**config.mk**
```make
export PLATFORM = ihp-sg13g2
export DESIGN_NAME = h14tx_island_sched
export DESIGN_NICKNAME = d
export VERILOG_FILES = /design/src/rtl/h14tx_island_sched.sv
export SDC_FILE = /design/constraint.sdc
export NUM_CORES = 1
export LEC_CHECK = 0
export ABC_AREA = 1
export BUFFER_PORTS_ARGS = -buffer_cell sg13g2_buf_2
export CAP_MARGIN = 25
export CELL_PAD_IN_SITES_DETAIL_PLACEMENT = 0
export CELL_PAD_IN_SITES_GLOBAL_PLACEMENT = 1
export CORE_ASPECT_RATIO = 1.4
export CORE_UTILIZATION = 42
export CTS_BUF_LIST = sg13g2_buf_16
export DETAILED_ROUTE_END_ITERATION = 6
export PLACE_DENSITY = 0.78
export SETUP_SLACK_MARGIN = 0.02
export SLEW_MARGIN = 15
export SYNTH_ARGS = -nofsm -noshare
export SYNTH_HDL_FRONTEND = slang
export SYNTH_SLANG_ARGS = --single-unit
```
**constraint.sdc**
```tcl
create_clock -name clk -period 1.4 [get_ports clk]
set_input_delay 0.21 -clock clk [delete_from_list [all_inputs] [get_ports clk]]
set_output_delay 0.21 -clock clk [all_outputs]
set_load 0.1 [all_outputs]
```
**src/rtl/h14tx_island_sched.sv**
```systemverilog
// h14tx_island_sched: data-island scheduler between the raster timing
// generator and the channel encoders. It inserts one HDMI data island per
// line into the horizontal Control run. The island starts at IslandStart and
// is laid out as 8 preamble characters, 2 leading guard characters,
// N x 32 packet characters and 2 trailing guard characters.
//
// Ports:
//   clk, rst_n       character clock, asynchronous active-low reset
//   x_i              horizontal position of the incoming character
//   hsync_i/vsync_i  syncs from the timing generator
//   period_i         incoming period (Control / Video*)
//   en               island enable, sampled only at the island start
//   pkt_valid        packet source has a packet ready
//   pkt_ready        pulse on the last character of each packet sent
//   pkt_idx          character index 0..31 within the current packet
//   pkt_first        high on character 0 of each packet
//   period_o         period_i, or Data* during an island
//   hsync_o/vsync_o  syncs delayed by 1 cycle
//   abort            pulse when an island is cut short by a non-Control period
// Every output is registered and describes the input character of the
// previous cycle.

package h14tx_island_sched_pkg;
  typedef enum logic [2:0] {
    CONTROL        = 3'd0,
    VIDEO_ACTIVE   = 3'd1,
    VIDEO_PREAMBLE = 3'd2,
    VIDEO_GUARD    = 3'd3,
    DATA_PREAMBLE  = 3'd4,
    DATA_GUARD     = 3'd5,
    DATA_ACTIVE    = 3'd6
  } period_t;
endpackage

module h14tx_island_sched
  import h14tx_island_sched_pkg::*;
#(
  parameter int BitWidth       = 11,
  parameter int FrameWidth     = 1650,
  parameter int IslandStart    = 1292,
  parameter int IslandDeadline = 1628,
  parameter int MaxPackets     = 18
) (
  input  logic                clk,
  input  logic                rst_n,
  input  logic [BitWidth-1:0] x_i,
  input  logic                hsync_i,
  input  logic                vsync_i,
  input  period_t             period_i,
  input  logic                en,
  input  logic                pkt_valid,
  output logic                pkt_ready,
  output logic [4:0]          pkt_idx,
  output logic                pkt_first,
  output period_t             period_o,
  output logic                hsync_o,
  output logic                vsync_o,
  output logic                abort
);

  if (!((IslandStart + 44 <= IslandDeadline) && (IslandDeadline < FrameWidth))) begin : g_cfg_check
    $fatal(1, "h14tx_island_sched: island window does not fit the line");
  end

  localparam int CntW = $clog2(MaxPackets + 1);
  localparam logic [BitWidth-1:0] StartX    = BitWidth'(IslandStart);
  localparam logic [BitWidth:0]   DeadlineX = (BitWidth + 1)'(IslandDeadline);
  // One more packet (32) plus the trailing guard (2), measured from the
  // current character, must finish strictly before the deadline.
  localparam logic [BitWidth:0]   TailLen   = (BitWidth + 1)'(35);
  localparam logic [CntW-1:0]     MaxCnt    = CntW'(MaxPackets);

  typedef enum logic [2:0] {S_IDLE, S_PRE, S_GL, S_DATA, S_GT} state_t;

  state_t          state_q, state_d;
  logic [4:0]      char_cnt_q, char_cnt_d;
  logic [CntW-1:0] pkt_cnt_q, pkt_cnt_d;
  period_t         period_d;
  logic [4:0]      idx_d;
  logic            ready_d, first_d, abort_d;
  logic            start_ok, tail_fits;

  assign start_ok  = (x_i == StartX) && (period_i == CONTROL) && en && pkt_valid;
  assign tail_fits = ({1'b0, x_i} + TailLen) <= DeadlineX;

  always_comb begin
    state_d    = state_q;
    char_cnt_d = char_cnt_q;
    pkt_cnt_d  = pkt_cnt_q;
    period_d   = period_i;
    idx_d      = pkt_idx;
    ready_d    = 1'b0;
    first_d    = 1'b0;
    abort_d    = 1'b0;

    if (state_q == S_IDLE) begin
      // The start character itself is the first preamble character.
      if (start_ok) begin
        state_d    = S_PRE;
        char_cnt_d = 5'd1;
        period_d   = DATA_PREAMBLE;
      end
    end else if (period_i != CONTROL) begin
      // Timing violation: drop the island, pass the input period through.
      state_d    = S_IDLE;
      char_cnt_d = '0;
      pkt_cnt_d  = '0;
      abort_d    = 1'b1;
    end else begin
      case (state_q)
        S_PRE: begin
          period_d = DATA_PREAMBLE;
          if (char_cnt_q == 5'd7) begin
            state_d    = S_GL;
            char_cnt_d = '0;
          end else begin
            char_cnt_d = char_cnt_q + 5'd1;
          end
        end
        S_GL: begin
          period_d = DATA_GUARD;
          if (char_cnt_q == 5'd1) begin
            state_d    = S_DATA;
            char_cnt_d = '0;
            pkt_cnt_d  = CntW'(1);
          end else begin
            char_cnt_d = char_cnt_q + 5'd1;
          end
        end
        S_DATA: begin
          period_d   = DATA_ACTIVE;
          idx_d      = char_cnt_q;
          first_d    = (char_cnt_q == 5'd0);
          char_cnt_d = char_cnt_q + 5'd1;
          if (char_cnt_q == 5'd31) begin
            ready_d    = 1'b1;
            char_cnt_d = '0;
            if (pkt_valid && (pkt_cnt_q < MaxCnt) && tail_fits) begin
              pkt_cnt_d = pkt_cnt_q + CntW'(1);
            end else begin
              state_d = S_GT;
            end
          end
        end
        S_GT: begin
          period_d = DATA_GUARD;
          if (char_cnt_q == 5'd1) begin
            state_d    = S_IDLE;
            char_cnt_d = '0;
            pkt_cnt_d  = '0;
          end else begin
            char_cnt_d = char_cnt_q + 5'd1;
          end
        end
        default: begin
          state_d    = S_IDLE;
          char_cnt_d = '0;
          pkt_cnt_d  = '0;
        end
      endcase
    end
  end

  always_ff @(posedge clk or negedge rst_n) begin
    if (!rst_n) begin
      state_q    <= S_IDLE;
      char_cnt_q <= '0;
      pkt_cnt_q  <= '0;
      period_o   <= CONTROL;
      hsync_o    <= 1'b0;
      vsync_o    <= 1'b0;
      pkt_ready  <= 1'b0;
      pkt_first  <= 1'b0;
      pkt_idx    <= '0;
      abort      <= 1'b0;
    end else begin
      state_q    <= state_d;
      char_cnt_q <= char_cnt_d;
      pkt_cnt_q  <= pkt_cnt_d;
      period_o   <= period_d;
      hsync_o    <= hsync_i;
      vsync_o    <= vsync_i;
      pkt_ready  <= ready_d;
      pkt_first  <= first_d;
      pkt_idx    <= idx_d;
      abort      <= abort_d;
    end
  end

endmodule

```
### After elaboration in Yosys (flattened, before gate mapping)

Cells that the tools add are included.

* $add $sub $neg: 3
* multiply operators: 0
* div/mod/pow operators: 0
* $lt $le $gt $ge: 2
* equality and inequality tests: 19
* shifts and indexed selects: 0
* multiplexer cells: 35
* bitwise operators: 2
* reduce and logical (&&, ||, !) cells: 13

Operators with widths (number)
* 5-bit two-way mux: 11
* 3-bit two-way mux: 11
* 4-bit inequality test, second input constant: 5
* 5-bit case mux with 4 select lines: 1
* 5-bit case mux with 3 select lines: 1
* 11-bit by 6-bit adder with 12-bit output, second input constant: 1
* 12-bit by 11-bit <= comparator with 1-bit output, second input constant: 1
* 3-bit inequality test, second input constant: 4
* 3-bit case mux with 4 select lines: 1
* 6-bit AND reduction: 2
* 11-bit == test, second input constant: 1
* 5-bit by 1-bit adder with 5-bit output, second input constant: 2
* 1-bit two-way mux: 9
* 3-bit case mux with 3 select lines: 1
* 3-bit by 2-bit == test with 1-bit output, second input constant: 2
* 3-bit zero test: 2
* 5-bit by 1-bit == test with 1-bit output, second input constant: 1
* 5-bit by 3-bit == test with 1-bit output, second input constant: 1
* 5-bit == test, second input constant: 1
* 1-bit logical AND: 5
* 5-bit zero test: 1
* 5-bit < comparator, second input constant: 1
* 2-bit inequality test, second input constant: 2
* 3-bit by 1-bit == test with 1-bit output, second input constant: 1
* 5 further kinds: 6

* flip-flop bits (word level): 26
* latch bits: 0
* RAM bits: 0
* memory bits (read-only): 0
* input bits: 20
* logic and storage cells: 84
* memories: 0

### Longest topological paths before layout

Gate-level depths: netlist (run 1).

* word-level depth: 8
* gate-level depth with buffers: 10
* mapped depth without buffers: 10

### Worst setup path after synthesis (run 1)

OpenSTA, ideal clock, no wires.

* kind: input-to-reg
* start: in period_i[1]
* end: reg pkt_cnt_q[2]
* library setup time: 0.119 ns
* arrival: 0.862 ns
* required time: 1.281 ns
* path slack: 0.418 ns
* stages on the path: 8
* path buffers: 1
* cell sequence: nor2_2 -> nand2b_2 -> inv_4 -> nand2_2 -> buf_1 -> nor2_1 -> nand4_1 -> nand2_1

* longest elaborated chain between the ends: 3
* elaborated cells on any way between the ends: 8

Ends and longest elaborated chain
* from (decl): RTL line 49 `input period_t period_i,`
* 3-bit nonzero test *: RTL line 103 `end else if (period_i != CONTROL) begin`
* 3-bit inequality test (no source line) or 2-bit inequality test (tied branches)
* 6-bit AND reduction (no source line)
* to (signal assigned): RTL line 179 `pkt_cnt_q <= pkt_cnt_d;`
* to (decl): RTL line 77 `logic [CntW-1:0] pkt_cnt_q, pkt_cnt_d;`

Mark *: on every way between the ends. The rest lies on a longest branch, timed or not.
A chain may end at the register's enable or synchronous reset.

### Worst setup path after layout (run 1)

* start: reg state_q[2]
* end: reg pkt_cnt_q[4]

* longest elaborated chain between the ends: 3
* elaborated cells on any way between the ends: 14

Ends and longest elaborated chain
* from (decl): RTL line 75 `state_t state_q, state_d;`
* from (signal assigned): RTL line 177 `state_q <= state_d;`
* 3-bit by 2-bit == test with 1-bit output, or another cell as far along: RTL line 110 `case (state_q)`
* 3-bit inequality test (no source line), or another cell as far along
* 6-bit AND reduction (no source line) or 5-bit two-way mux (tied branches)

Several ways; a longest one is shown, not always the timed one.

==> summary.md, run 1 <==
| Metric | Value |
|---|---|
| Antenna-violating nets left | `0` |
| Skew final | `0.0006930 ns` |
| Metal4 wire length | `75 um` |
| Synth warnings | `1` |
| Clock insertion delay at the later pin of the skew report | `approximately 0.13 ns` |
| Vias | `1221` |
| Pre-CTS setup slack | `0.1829 ns` |
| Iteration-0 DRC Markers | `51` |
| Root buffer cell | `buf_16` |
| Fin nets | `240` |
| FF-to-FF Start | `state_q[2]$_DFFE_PN0P_` |
| Share of cells above drive strength 1 | `roughly 26%` |
| Fin. max-slew vios | `0` |
| Routed length per instance | `21.28 um` |
| WP data arrival | `roughly 1.2 ns` |
| Comb pwr share | `24.2%` |
| 1st-pass router iterations | `4` |
| Final Hold Viols | `0` |
| Grt total ovfl | `0` |
| Yosys top cell area share | `49.72%` |
| Final instance area | `between 3000 and 4000 um^2` |
| Worst R2R End | `pkt_cnt_q[4]$_DFFE_PN0P_` |
| CTS clock-pin slew for the worst setup and hold paths | `0.02 ns` |
| Post-layout power | `2.543 mW` |
| Worst hold path class | `primary input to flip-flop` |
| FP Rows | `24` |
| Critical path origin | `state_q[2]$_DFFE_PN0P_` |
| # DRC | `0` |
| Metal3 wire len | `1763 um` |
| Die area | `roughly 13000 um^2` |
| Seq/Total Area, Yosys | `49.72%` |
| Area after DPL | `2903 um^2` |
| Final setup violation count | `0` |
| Fillcell total | `334` |
| GPL Wtd Cong | `0.5334` |
| Fin worst setup slack | `0.2493 ns` |
| Core area | `just under 6000 um^2` |
| Req. time, crit path | `1.41 ns` |
| Setup crit end kind | `flip-flop` |
| Clk sinks | `26` |
| Initial antenna violation count | `0` |
| CTS tree | `done` |
| Largest net degree at the start of global routing | `9` |
| Worst reg-to-reg setup slack | `0.25 ns` |
| # resized after CTS | `0` |
| Detail Placement HPWL | `between 3000 and 4000 um` |
| Max Clk Rate | `around 0.87 GHz` |
| Internal cell power | `1.830 mW` |
| Vias in the first global route | `about 1.2k` |
| Post-synth cell types | `24` |
| Wl on Metal2 | `2843 um` |
| CP max FO | `6` |
| Worst hold stages | `1` |
| Crit path kind | `flip-flop to flip-flop` |
| TritonCTS buffer count | `5` |
| CTS H-tree lvls | `2` |
| Clk network pwr share | `29.0%` |
| Top cells by area, synth | `dfrbpq_1, nand2_1, nor2_1, nand3_1, nand4_1` |
| Mean Syn Cell Area | `~15 um^2` |
| Number of diodes | `0` |
| RSZ-0062 raised after global routing | `false` |
| Worst-margin pin slew | `around 0.22 ns` |
| # hold bufs at CTS | `0` |
| TNS Setup | `0 ns` |
| Cell count after synthesis | `174` |
| Mapped Area | `2562 um^2` |
| Mapped Nets | `slightly below 200` |
| Via/cell ratio | `roughly 5.6` |
| Clock buffer depth | `2` |
| Worst ir drop on vdd | `5.595 mV` |
| P per Cell Area | `809.6 nW/um^2` |
| Die Ht | `127.4 um` |
| Worst Hold End | `vsync_o$_DFF_PN0_` |
| Status | `finished, final reports clean` |
| Area growth syn-to-layout | `22.59%` |
| Seq pwr share | `46.9%` |
| Final worst-path cycle share | `around 82%` |
| Total GRT Usage | `under 10%` |
| Top cell type by total area after synthesis | `dfrbpq_1` |
| Switch Pwr | `just over 700 uW` |
| CP Launch Type | `flip-flop` |
| Hold path startpoint | `vsync_i` |
| Die Wd | `slightly above 100 um` |
| Switching share of power | `about 28%` |
| Io pins | `33` |
| R2R depth | `8` |
| Post-layout util | `53.03%` |
| Max-fanout violation count | `0` |
| Leakage power | `between 150 and 200 nW` |
| Max Cap Violations | `0` |
| Postcts setup bufs | `0` |
| Buffers on Ports | `32` |
| Flops & latches, synth | `26` |
| Tap cells | `0` |
| Tmin final | `between 1 and 1.5 ns` |
| Worst rel slew slack | `around nine tenths` |
| First-pass GRT wire length | `7581 um` |
| Most frequent cells in the layout | `nand2_1, buf_2, dfrbpq_1` |
| Starting Density | `43.26%` |
| Commonest non-fill, non-tap cell in the layout | `nand2_1` |
| Routed WL | `4682 um` |
flip-flops by register name, indices dropped and copies added, names as in the netlist:
name        flops
abort           1
hsync_o         1
char_cnt_q      5
pkt_first       1
period_o        3
vsync_o         1
state_q         3
pkt_idx         5
pkt_cnt_q       5
pkt_ready       1
power groups by stage:
stage,Clock (mW),Combinational (mW),Sequential [mW]
after global routing,0.768,0.675,1.20
final,0.737,0.614,1.19
after CTS,0.745,0.620,1.19
after floorplan,0,0.279,1.38
after global placement,0,0.616,1.20
after detailed placement,0,0.618,1.20
synth_stat cells, drive strengths merged:
cell type / instances
xnor2: 2
a21o: 2
nand2b: 8
nor2b: 1
a21oi: 10
buf: 1
nand4: 9
mux2: 1
a22oi: 2
inv: 19
nor3: 6
nor2: 18
nand2: 49
o21ai: 7
nand3b: 1
nand3: 12
dfrbpq: 26
per-layer routing:
metal / global-route usage (%) / vias to the layer above / part of all wire [%]
Metal5: 0 / - / 0
Metal2: 15.50 / 516 / 61
Metal3: 7.249 / 16 / 38
Metal4: 0 / 0 / 1.6
Metal1: - / 689 / -
worst max-delay path, stage by stage, from the launching register on:
cell and delay [ns]:
dfrbpq_1 0.21, inv_2 0.07, nand3_1 0.18, nand2_1 0.12
inv_2 0.05, nand2_2 0.07, nand3_1 0.21, nand2_1 0.07
nand2_1 0.05
logic make-up (layout without fill, tap and decap cells):
logic type,Yosys count,count (layout),share of synthesized area [%]
and+or+nand+nor,104,104,34.49
DFF,26,26,49.72
AOI/OAI and AO/OA,21,21,8.283
buffers and inverters,20,66,5.666
xor gates and xnor gates,2,2,1.133
muxes,1,1,0.7082
area by class of cell:
type	instances	area [um^2]	share of cell area, %
inverter	19	137.9	4.391
sequential	26	1274	40.55
multi-input combinational	128	1143	36.40
timing repair buffer	40	348.4	11.09
clock inverter	2	10.89	0.3466
clock buffer	5	226.8	7.221
metrics by stage:
stage,cells,hold WS [ns]
global placement,213,0.2779
detailed placement,213,0.2800
floorplan,174,0.2422
CTS,220,0.1566
finish,220,0.1630
global route,220,0.1545
how the worst max path moves through the flow:
stage          slack (ns)                   endpoint  depth (start not counted)
6_report             0.25   pkt_cnt_q[4]$_DFFE_PN0P_                          8
5_1_grt              0.12   pkt_cnt_q[4]$_DFFE_PN0P_                          9
4_1_cts              0.26   pkt_cnt_q[4]$_DFFE_PN0P_                          9
3_5_place_dp         0.18  char_cnt_q[2]$_DFFE_PN0P_                          9
3_3_place_gp         0.22  char_cnt_q[3]$_DFFE_PN0P_                         10
2_1_floorplan        0.42   pkt_cnt_q[2]$_DFFE_PN0P_                          8
Note: power is estimated with default switching activity, not from simulation.
==> run 2: changes to the inputs <==
--- a/config.mk
+++ b/config.mk
@@ -5,7 +5,7 @@
 export SDC_FILE = /design/constraint.sdc
 export NUM_CORES = 1
 export LEC_CHECK = 0
-export ABC_AREA = 1
+export ABC_AREA = 0
 export BUFFER_PORTS_ARGS = -buffer_cell sg13g2_buf_2
 export CAP_MARGIN = 25
 export CELL_PAD_IN_SITES_DETAIL_PLACEMENT = 0
@@ -14,7 +14,7 @@
 export CORE_UTILIZATION = 42
 export CTS_BUF_LIST = sg13g2_buf_16
 export DETAILED_ROUTE_END_ITERATION = 6
-export PLACE_DENSITY = 0.78
+export PLACE_DENSITY = 0.75
 export SETUP_SLACK_MARGIN = 0.02
 export SLEW_MARGIN = 15
 export SYNTH_ARGS = -nofsm -noshare
==> constraint.sdc (replaced) <==
create_clock -name clk -period 1.1 [get_ports clk]
set_input_delay 0.165 -clock clk [delete_from_list [all_inputs] [get_ports clk]]
set_output_delay 0.165 -clock clk [all_outputs]
set_load 0.1 [all_outputs]
==> summary.md, run 2 <==
| Metric | Value |
|---|---|
| Top cells by area, synth | `dfrbpq_1, mux2_1, o21ai_1, nor2_1, a21o_1` |
| Routed WL | `6281 um (+34%)` |
| Routed length per instance | `23.97 um (+13%)` |
| Worst rel slew slack | `90.90% (-0.28 points)` |
| Area after DPL | `3384 um^2 (+17%)` |
| Largest registers | `char_cnt_q (5), pkt_cnt_q (5), pkt_idx (5)` |
| Vias in the first global route | `1492 (+21%)` |
| Fillcell total | `368 (+10%)` |
| Worst hold path class | `primary input to flip-flop` |
| Wl on Metal2 | `3803 um (+34%)` |
| Worst-margin pin slew | `0.2282 ns (+0.007010 ns)` |
| Status | `finished, violations left` |
| Max Clk Rate | `0.8416 GHz (-3.2%)` |
| Final instance area | `3779 um^2 (+20%)` |
| CTS tree | `done` |
| Skew final | `0.0009199 ns (+0.0002269 ns)` |
| Die area | `13630 um^2 (+5.9%)` |
| Mux cell area share after synthesis | `4.629% (+3.9 points)` |
| Flops & latches, synth | `26 (unchanged)` |
| Final worst-path cycle share | `108.0% (+26 points)` |
| Max-fanout violation count | `0 (unchanged)` |
| Grt total ovfl | `0 (unchanged)` |
| Fin. max-slew vios | `0 (unchanged)` |
| Clock insertion delay at the later pin of the skew report | `0.13 ns (about the same)` |
| Worst ir drop on vdd | `10.39 mV (+86%)` |
| Final hold slack | `0.1198 ns (-0.04326 ns)` |
| CP Launch Type | `flip-flop` |
| XOR/XNOR Fraction of Synth Area | `0% (-1.1 points)` |
| Clk sinks | `26 (unchanged)` |
| Non-filler cells, final | `262 (+19%)` |
| Post-synth cell types | `28 (+17%)` |
| Share of cells above drive strength 1 | `27.48% (+1.6 points)` |
| Starting Density | `43.21% (-0.049 points)` |
| Most used flip-flop cell after synthesis | `dfrbpq_1` |
| Leakage power | `186.8 nW (-3.2%)` |
| Worst hold stages | `1 (unchanged)` |
| Post-synthesis simple-gate area fraction | `31.49% (-3.0 points)` |
| Setup crit end kind | `flip-flop` |
| Max Cap Violations | `0 (unchanged)` |
| GPL Wtd Cong | `0.5528 (+3.6%)` |
| Mapped Area | `2783 um^2 (+8.6%)` |
| Multi-input logic area | `1422 um^2 (+24%)` |
| Count leader, synth | `dfrbpq_1` |
| Cell count after synthesis | `174 (unchanged)` |
| Final Hold Viols | `0 (unchanged)` |
| Final setup violation count | `8 (+8)` |
| Vias | `1614 (+32%)` |
| Commonest non-fill, non-tap cell in the layout | `buf_2` |
| Metal3 wire len | `2262 um (+28%)` |
| Post-layout power | `2.652 mW (+4.3%)` |
| Initial antenna violation count | `0 (unchanged)` |
| Total GRT Usage | `6.511% (+1.2 points)` |
| Yosys top cell area share | `45.76% (-4.0 points)` |
| Critical path, cell by cell | `nor4_2, buf_1, a221oi_1, o21ai_1, buf_2, buf_2, nand3b_1, o21ai_1` |
| Crit path kind | `flip-flop to flip-flop` |
| Top cell type by total area after synthesis | `dfrbpq_1` |
| Mean Syn Cell Area | `16.00 um^2 (+8.6%)` |
| Compound-cell area share of the yosys netlist | `13.49% (+5.2 points)` |
| Detail Placement HPWL | `5053 um (+30%)` |
| CTS clock-pin slew for the worst setup and hold paths | `0.02 ns (about the same)` |
| Failing checks | `setup timing` |
| First-pass GRT wire length | `9885 um (+30%)` |
| Via/cell ratio | `6.160 (+11%)` |
| # DRC | `0 (unchanged)` |
| Post-layout util | `58.68% (+5.6 points)` |
| CTS H-tree lvls | `2 (unchanged)` |
| Tmin final | `1.188 ns (+0.03750 ns)` |
| Top post-synthesis cells by count | `dfrbpq_1, nor2_1, o21ai_1` |
| Req. time, crit path | `1.09 ns (-0.32 ns)` |
| Fin nets | `282 (+18%)` |
| Most frequent cells in the layout | `buf_2, buf_1, dfrbpq_1` |
| Mapped Nets | `194 (unchanged)` |
| Core area | `6441 um^2 (+8.8%)` |
| Antenna-violating nets left | `0 (unchanged)` |
| Cells after DPL | `246 (+15%)` |
| FP Rows | `25 (+4.2%)` |
| Iteration-0 DRC Markers | `135 (+160%)` |
| Largest net degree at the start of global routing | `9 (unchanged)` |
| P per Cell Area | `701.6 nW/um^2 (-13%)` |
| Die Wd | `103.8 um (+2.8%)` |
| WP data arrival | `1.18 ns (about the same)` |
| CP peak stage delay | `0.20 ns (about the same)` |
| Area growth syn-to-layout | `35.79%` |
| Fin worst setup slack | `-0.08817 ns (-0.3375 ns)` |
| Die Ht | `131.3 um (+3.1%)` |
| R2R depth | `8 (unchanged)` |
| RSZ-0062 raised after global routing | `true` |
| Metal4 wire length | `213 um (+180%)` |
| Main combinational cell family by area after synthesis | `simple AND/OR/NAND/NOR gates` |
| TritonCTS buffer count | `5 (unchanged)` |
| Buffers on Ports | `32 (unchanged)` |
| Clock buffer depth | `2 (unchanged)` |
| 1st-pass router iterations | `4 (unchanged)` |
| CP max FO | `4 (-2)` |
| Tap cells | `0 (unchanged)` |
| Root buffer cell | `buf_16` |
| Synth warnings | `1 (unchanged)` |
| Number of diodes | `0 (unchanged)` |
| Crit-path slowest cell | `nor4_2` |
| Seq/Total Area, Yosys | `45.76% (-4.0 points)` |
| Io pins | `33 (unchanged)` |
| Register area | `1285 um^2 (+0.85%)` |
==> run 2: changes by cell type after synthesis, moves of 4 or more <==
cell | previous run | this run
nand2_1 | 42 | 5
nand2_2 | 7 | 0
a21o_1 | 2 | 8
buf_2 | 0 | 6
mux2_1 | 1 | 6
nand3_1 | 12 | 7
o21ai_1 | 7 | 12
or3_1 | 0 | 5
and3_1 | 0 | 4
and4_1 | 0 | 4
nor3_1 | 6 | 10
nor4_1 | 0 | 4
==> run 2: final timing paths <==
| path | from | end | slack [ns] |
|---|---|---|---|
| min in group asynchronous | rst_n | char_cnt_q[3]$_DFFE_PN0P_ | 0.26 |
| max in group asynchronous | rst_n | period_o[2]$_DFF_PN0_ | 0.56 |
| worst max-delay path | char_cnt_q[1]$_DFFE_PN0P_ | state_q[2]$_DFFE_PN0P_ | -0.09 |
| worst min register to register | pkt_idx[4]$_DFFE_PN0P_ | pkt_idx[4]$_DFFE_PN0P_ | 0.31 |
| worst max register to register | char_cnt_q[1]$_DFFE_PN0P_ | state_q[2]$_DFFE_PN0P_ | -0.09 |
| worst min-delay path | hsync_i | hsync_o$_DFF_PN0_ | 0.12 |
==> run 2: layer usage <==
metal,global-route usage (%),share of wire (%)
Metal4,0,3.4
Metal2,19.06,61
Metal5,0,0.016
Metal3,8.333,36
==> run 2: cell type report <==
cell class	count	share of cell area (%)
inverter	11	1.584
clock buffer	5	6.001
multi-input combinational	129	37.64
clock inverter	2	0.2880
timing repair buffer	89	20.50
sequential	26	33.99
==> run 2: through the flow <==
| stage | setup slack [ns] | setup TNS (ns) |
|---|---|---|
| 2_1_floorplan | 0.007012 | 0 |
| 3_3_place_gp | -0.04461 | -0.2215 |
| 3_5_place_dp | -0.1289 | -0.7378 |
| 4_1_cts | -0.06319 | -0.3252 |
| 5_1_grt | -0.1593 | -1.005 |
| 6_report | -0.08817 | -0.4252 |
==> run 2: kinds of logic after synthesis <==
| kind of cell | Yosys count |
|---|---|
| AOI/OAI and AO/OA | 36 |
| buffers and inverters | 19 |
| DFF | 26 |
| muxes | 7 |
| and+or+nand+nor | 86 |
==> run 2: worst max-delay path: cells and delay by family (launching register included) <==
family	cells	cell delay (ns)
AO/OA/AOI/OAI	3	0.25
buffers and inverters	3	0.31
flip-flops	1	0.19
AND/OR/NAND/NOR	2	0.28
==> run 2: where the power goes <==
part	internal [mW]	switching (mW)	total (mW)
clock	0.667	0.269	0.936
combinational	0.130	0.188	0.317
sequential	1.36	0.0354	1.40
total	2.16	0.492	2.65
==> run 2: timing repair <==
| action | 4_1_cts | 5_1_grt |
|---|---|---|
| setup endpoints to repair | 10 | 18 |
| pin swaps | 12 | 9 |
| resized for setup | 5 | 13 |
| gates cloned | 0 | 0 |
| hold buffers | 0 | 0 |
| setup buffers | 5 | 5 |
==> run 3: changes to the inputs <==
--- a/config.mk
+++ b/config.mk
@@ -5,16 +5,15 @@
 export SDC_FILE = /design/constraint.sdc
 export NUM_CORES = 1
 export LEC_CHECK = 0
-export ABC_AREA = 0
 export BUFFER_PORTS_ARGS = -buffer_cell sg13g2_buf_2
 export CAP_MARGIN = 25
-export CELL_PAD_IN_SITES_DETAIL_PLACEMENT = 0
+export CELL_PAD_IN_SITES_DETAIL_PLACEMENT = 1
 export CELL_PAD_IN_SITES_GLOBAL_PLACEMENT = 1
 export CORE_ASPECT_RATIO = 1.4
-export CORE_UTILIZATION = 42
+export CORE_UTILIZATION = 39
 export CTS_BUF_LIST = sg13g2_buf_16
 export DETAILED_ROUTE_END_ITERATION = 6
-export PLACE_DENSITY = 0.75
+export PLACE_DENSITY = 0.73
 export SETUP_SLACK_MARGIN = 0.02
 export SLEW_MARGIN = 15
 export SYNTH_ARGS = -nofsm -noshare
==> constraint.sdc (replaced) <==
create_clock -name clk -period 1 [get_ports clk]
set_input_delay 0.15 -clock clk [delete_from_list [all_inputs] [get_ports clk]]
set_output_delay 0.15 -clock clk [all_outputs]
set_load 0.1 [all_outputs]
==> summary.md, run 3 (synthesized netlist as in run 2, its figures left out) <==
| Metric | Value |
|---|---|
| FP Rows | `26 (+4.0%)` |
| Fin nets | `325 (+15%)` |
| Final instance area | `4431 um^2 (+17%)` |
| Worst R2R End | `state_q[0]$_DFFE_PN0P_` |
| Die Ht | `135.0 um (+2.8%)` |
| Crit-path slowest cell | `dfrbpq_2` |
| Fin. max-slew vios | `0 (unchanged)` |
| Area after DPL | `3593 um^2 (+6.2%)` |
| Initial antenna violation count | `0 (unchanged)` |
| Iteration-0 DRC Markers | `142 (+5.2%)` |
| Critical path, cell by cell | `nor4_2, buf_2, a221oi_1, o21ai_1, buf_2, nand3_1, mux2_1` |
| Max-fanout violation count | `0 (unchanged)` |
| Clock insertion delay at the later pin of the skew report | `0.14 ns (about the same)` |
| Clk sinks | `26 (unchanged)` |
| P per Cell Area | `706.8 nW/um^2 (+0.74%)` |
| Worst ir drop on vdd | `7.930 mV (-24%)` |
| Final worst-path cycle share | `125.6% (+18 points)` |
| Max Cap Violations | `0 (unchanged)` |
| RSZ-0062 raised after global routing | `true` |
| Skew final | `0.004139 ns (+0.003219 ns)` |
| Worst reg-to-reg setup slack | `-0.26 ns (-0.17 ns)` |
| Post-layout power | `3.132 mW (+18%)` |
| Starting Density | `39.86% (-3.3 points)` |
| Fillcell total | `485 (+32%)` |
| Area growth syn-to-layout | `59.19%` |
| FF-to-FF Start | `char_cnt_q[3]$_DFFE_PN0P_` |
| CTS clock-pin slew for the worst setup and hold paths | `0.03 ns (about the same)` |
| Total GRT Usage | `8.663% (+2.2 points)` |
| Worst hold path class | `primary input to flip-flop` |
| Clock buffer depth | `2 (unchanged)` |
| Commonest non-fill, non-tap cell in the layout | `buf_1` |
| Max Clk Rate | `0.7960 GHz (-5.4%)` |
| Hold path startpoint | `vsync_i` |
| Most frequent cells in the layout | `buf_1, buf_2, dfrbpq_1` |
| Leakage power | `157.8 nW (-15%)` |
| Most used cell, CP | `buf_2` |
| # DRC | `0 (unchanged)` |
| CP max FO | `4 (unchanged)` |
| R2R depth | `7 (-1)` |
| Worst-margin pin slew | `0.2428 ns (+0.01455 ns)` |
| Number of diodes | `0 (unchanged)` |
| CTS H-tree lvls | `2 (unchanged)` |
| Tmin final | `1.256 ns (+0.06817 ns)` |
| Status | `finished, violations left` |
| Crit path kind | `flip-flop to flip-flop` |
| Fin worst setup slack | `-0.2563 ns (-0.1682 ns)` |
| 1st-pass router iterations | `4 (unchanged)` |
| WP data arrival | `1.28 ns (+0.10 ns)` |
| Routed length per instance | `29.49 um (+23%)` |
| Detail Placement HPWL | `6032 um (+19%)` |
| Setup crit end kind | `flip-flop` |
| Largest registers | `char_cnt_q (5), pkt_cnt_q (5), pkt_idx (5)` |
| TritonCTS buffer count | `5 (unchanged)` |
| Worst rel slew slack | `90.32% (-0.58 points)` |
| Routed WL | `9025 um (+44%)` |
| Final Hold Viols | `0 (unchanged)` |
| # hold bufs at CTS | `0 (unchanged)` |
| Antenna-violating nets left | `0 (unchanged)` |
| Core area | `6982 um^2 (+8.4%)` |
| Grt total ovfl | `0 (unchanged)` |
| Tap cells | `0 (unchanged)` |
| CP peak stage delay | `0.20 ns (about the same)` |
| Post-layout util | `63.46% (+4.8 points)` |
| Io pins | `33 (unchanged)` |
| CP Launch Type | `flip-flop` |
| Vias in the first global route | `1843 (+24%)` |
| Die area | `14360 um^2 (+5.3%)` |
| Final setup violation count | `18 (+10)` |
| Vias | `1921 (+19%)` |
| Die Wd | `106.4 um (+2.5%)` |
| Root buffer cell | `buf_16` |
| Share of cells above drive strength 1 | `33.33% (+5.9 points)` |
| Worst hold stages | `1 (unchanged)` |
| Via/cell ratio | `6.278 (+1.9%)` |
| GPL Wtd Cong | `0.5363 (-3.0%)` |
| Largest net degree at the start of global routing | `9 (unchanged)` |
| First-pass GRT wire length | `13250 um (+34%)` |
| Buffers on Ports | `32 (unchanged)` |
| Failing checks | `setup timing` |
| Worst Hold End | `vsync_o$_DFF_PN0_` |
| Final hold slack | `0.1041 ns (-0.01562 ns)` |
| CTS tree | `done` |
| Req. time, crit path | `1.02 ns (-0.07 ns)` |
-- run 3: cell types whose count changed in the layout (fill, tap and decap cells not counted), moves of 2 or more --
cell,change
nor4_2,+2
dfrbpq_2,+2
buf_1,+28
buf_2,+2
nor4_1,-2
dfrbpq_1,-2
nor3_2,+3
nor2_1,-5
nor2_2,+5
buf_8,+11
buf_16,+2
nor3_1,-3
-- run 3: repair_timing --
action | CTS | global route
endpoints found under the setup margin | 19 | 20
setup buffers | 20 | 13
gates resized for setup | 27 | 32
pin swaps | 20 | 17
-- run 3: routing by layer --
metal / track usage [%] / vias up / routed length, um
Metal2: 25.85 / 891 / 5200
Metal1: - / 926 / -
Metal4: 0.7742 / 0 / 775
Metal3: 10.01 / 104 / 3050
Metal5: 0 / - / 0
-- run 3: how the worst max path moves through the flow --
stage / end / startpoint / slack [ns] / cells after the start
finish: state_q[0]$_DFFE_PN0P_ / char_cnt_q[3]$_DFFE_PN0P_ / -0.26 / 7
detailed placement: pkt_cnt_q[0]$_DFFE_PN0P_ / char_cnt_q[1]$_DFFE_PN0P_ / -0.30 / 7
global route: state_q[2]$_DFFE_PN0P_ / char_cnt_q[3]$_DFFE_PN0P_ / -0.35 / 8
CTS: pkt_cnt_q[0]$_DFFE_PN0P_ / char_cnt_q[2]$_DFFE_PN0P_ / -0.14 / 7
global placement: pkt_cnt_q[2]$_DFFE_PN0P_ / x_i[8] / -0.12 / 6
floorplan: pkt_cnt_q[0]$_DFFE_PN0P_ / char_cnt_q[3]$_DFFE_PN0P_ / -0.09 / 6
-- run 3: report_power, final --
| group | internal (mW) | switching [mW] |
|---|---|---|
| clock network | 0.738 | 0.329 |
| logic | 0.242 | 0.288 |
| registers | 1.50 | 0.0326 |
| total | 2.48 | 0.649 |
-- run 3: layout make-up --
class                      count  area [um^2]  area share (%)
clock buffer                   5        226.8           5.119
inverter                      11        59.88           1.351
multi-input combinational    129         1493           33.70
clock inverter                 3        16.33          0.3686
timing repair buffer         132         1346           30.38
sequential                    26         1288           29.07
-- run 3: per-stage QoR --
step           setup TNS [ns]  worst slack [ns]  cells
3_3_place_gp           -1.585           -0.1243    271
5_1_grt                -3.698           -0.3488    306
4_1_cts                -1.010           -0.1401    297
3_5_place_dp           -2.435           -0.2977    272
2_1_floorplan         -0.4839          -0.09295    174
6_report               -2.209           -0.2563    306
-- run 3: critical path: cells and delay by family, from the launching register on --
family          cells  cell delay (ns)
simple gates        2             0.29
compound gates      2             0.23
mux                 1             0.15
flops               1             0.20
buf+inv             2             0.28
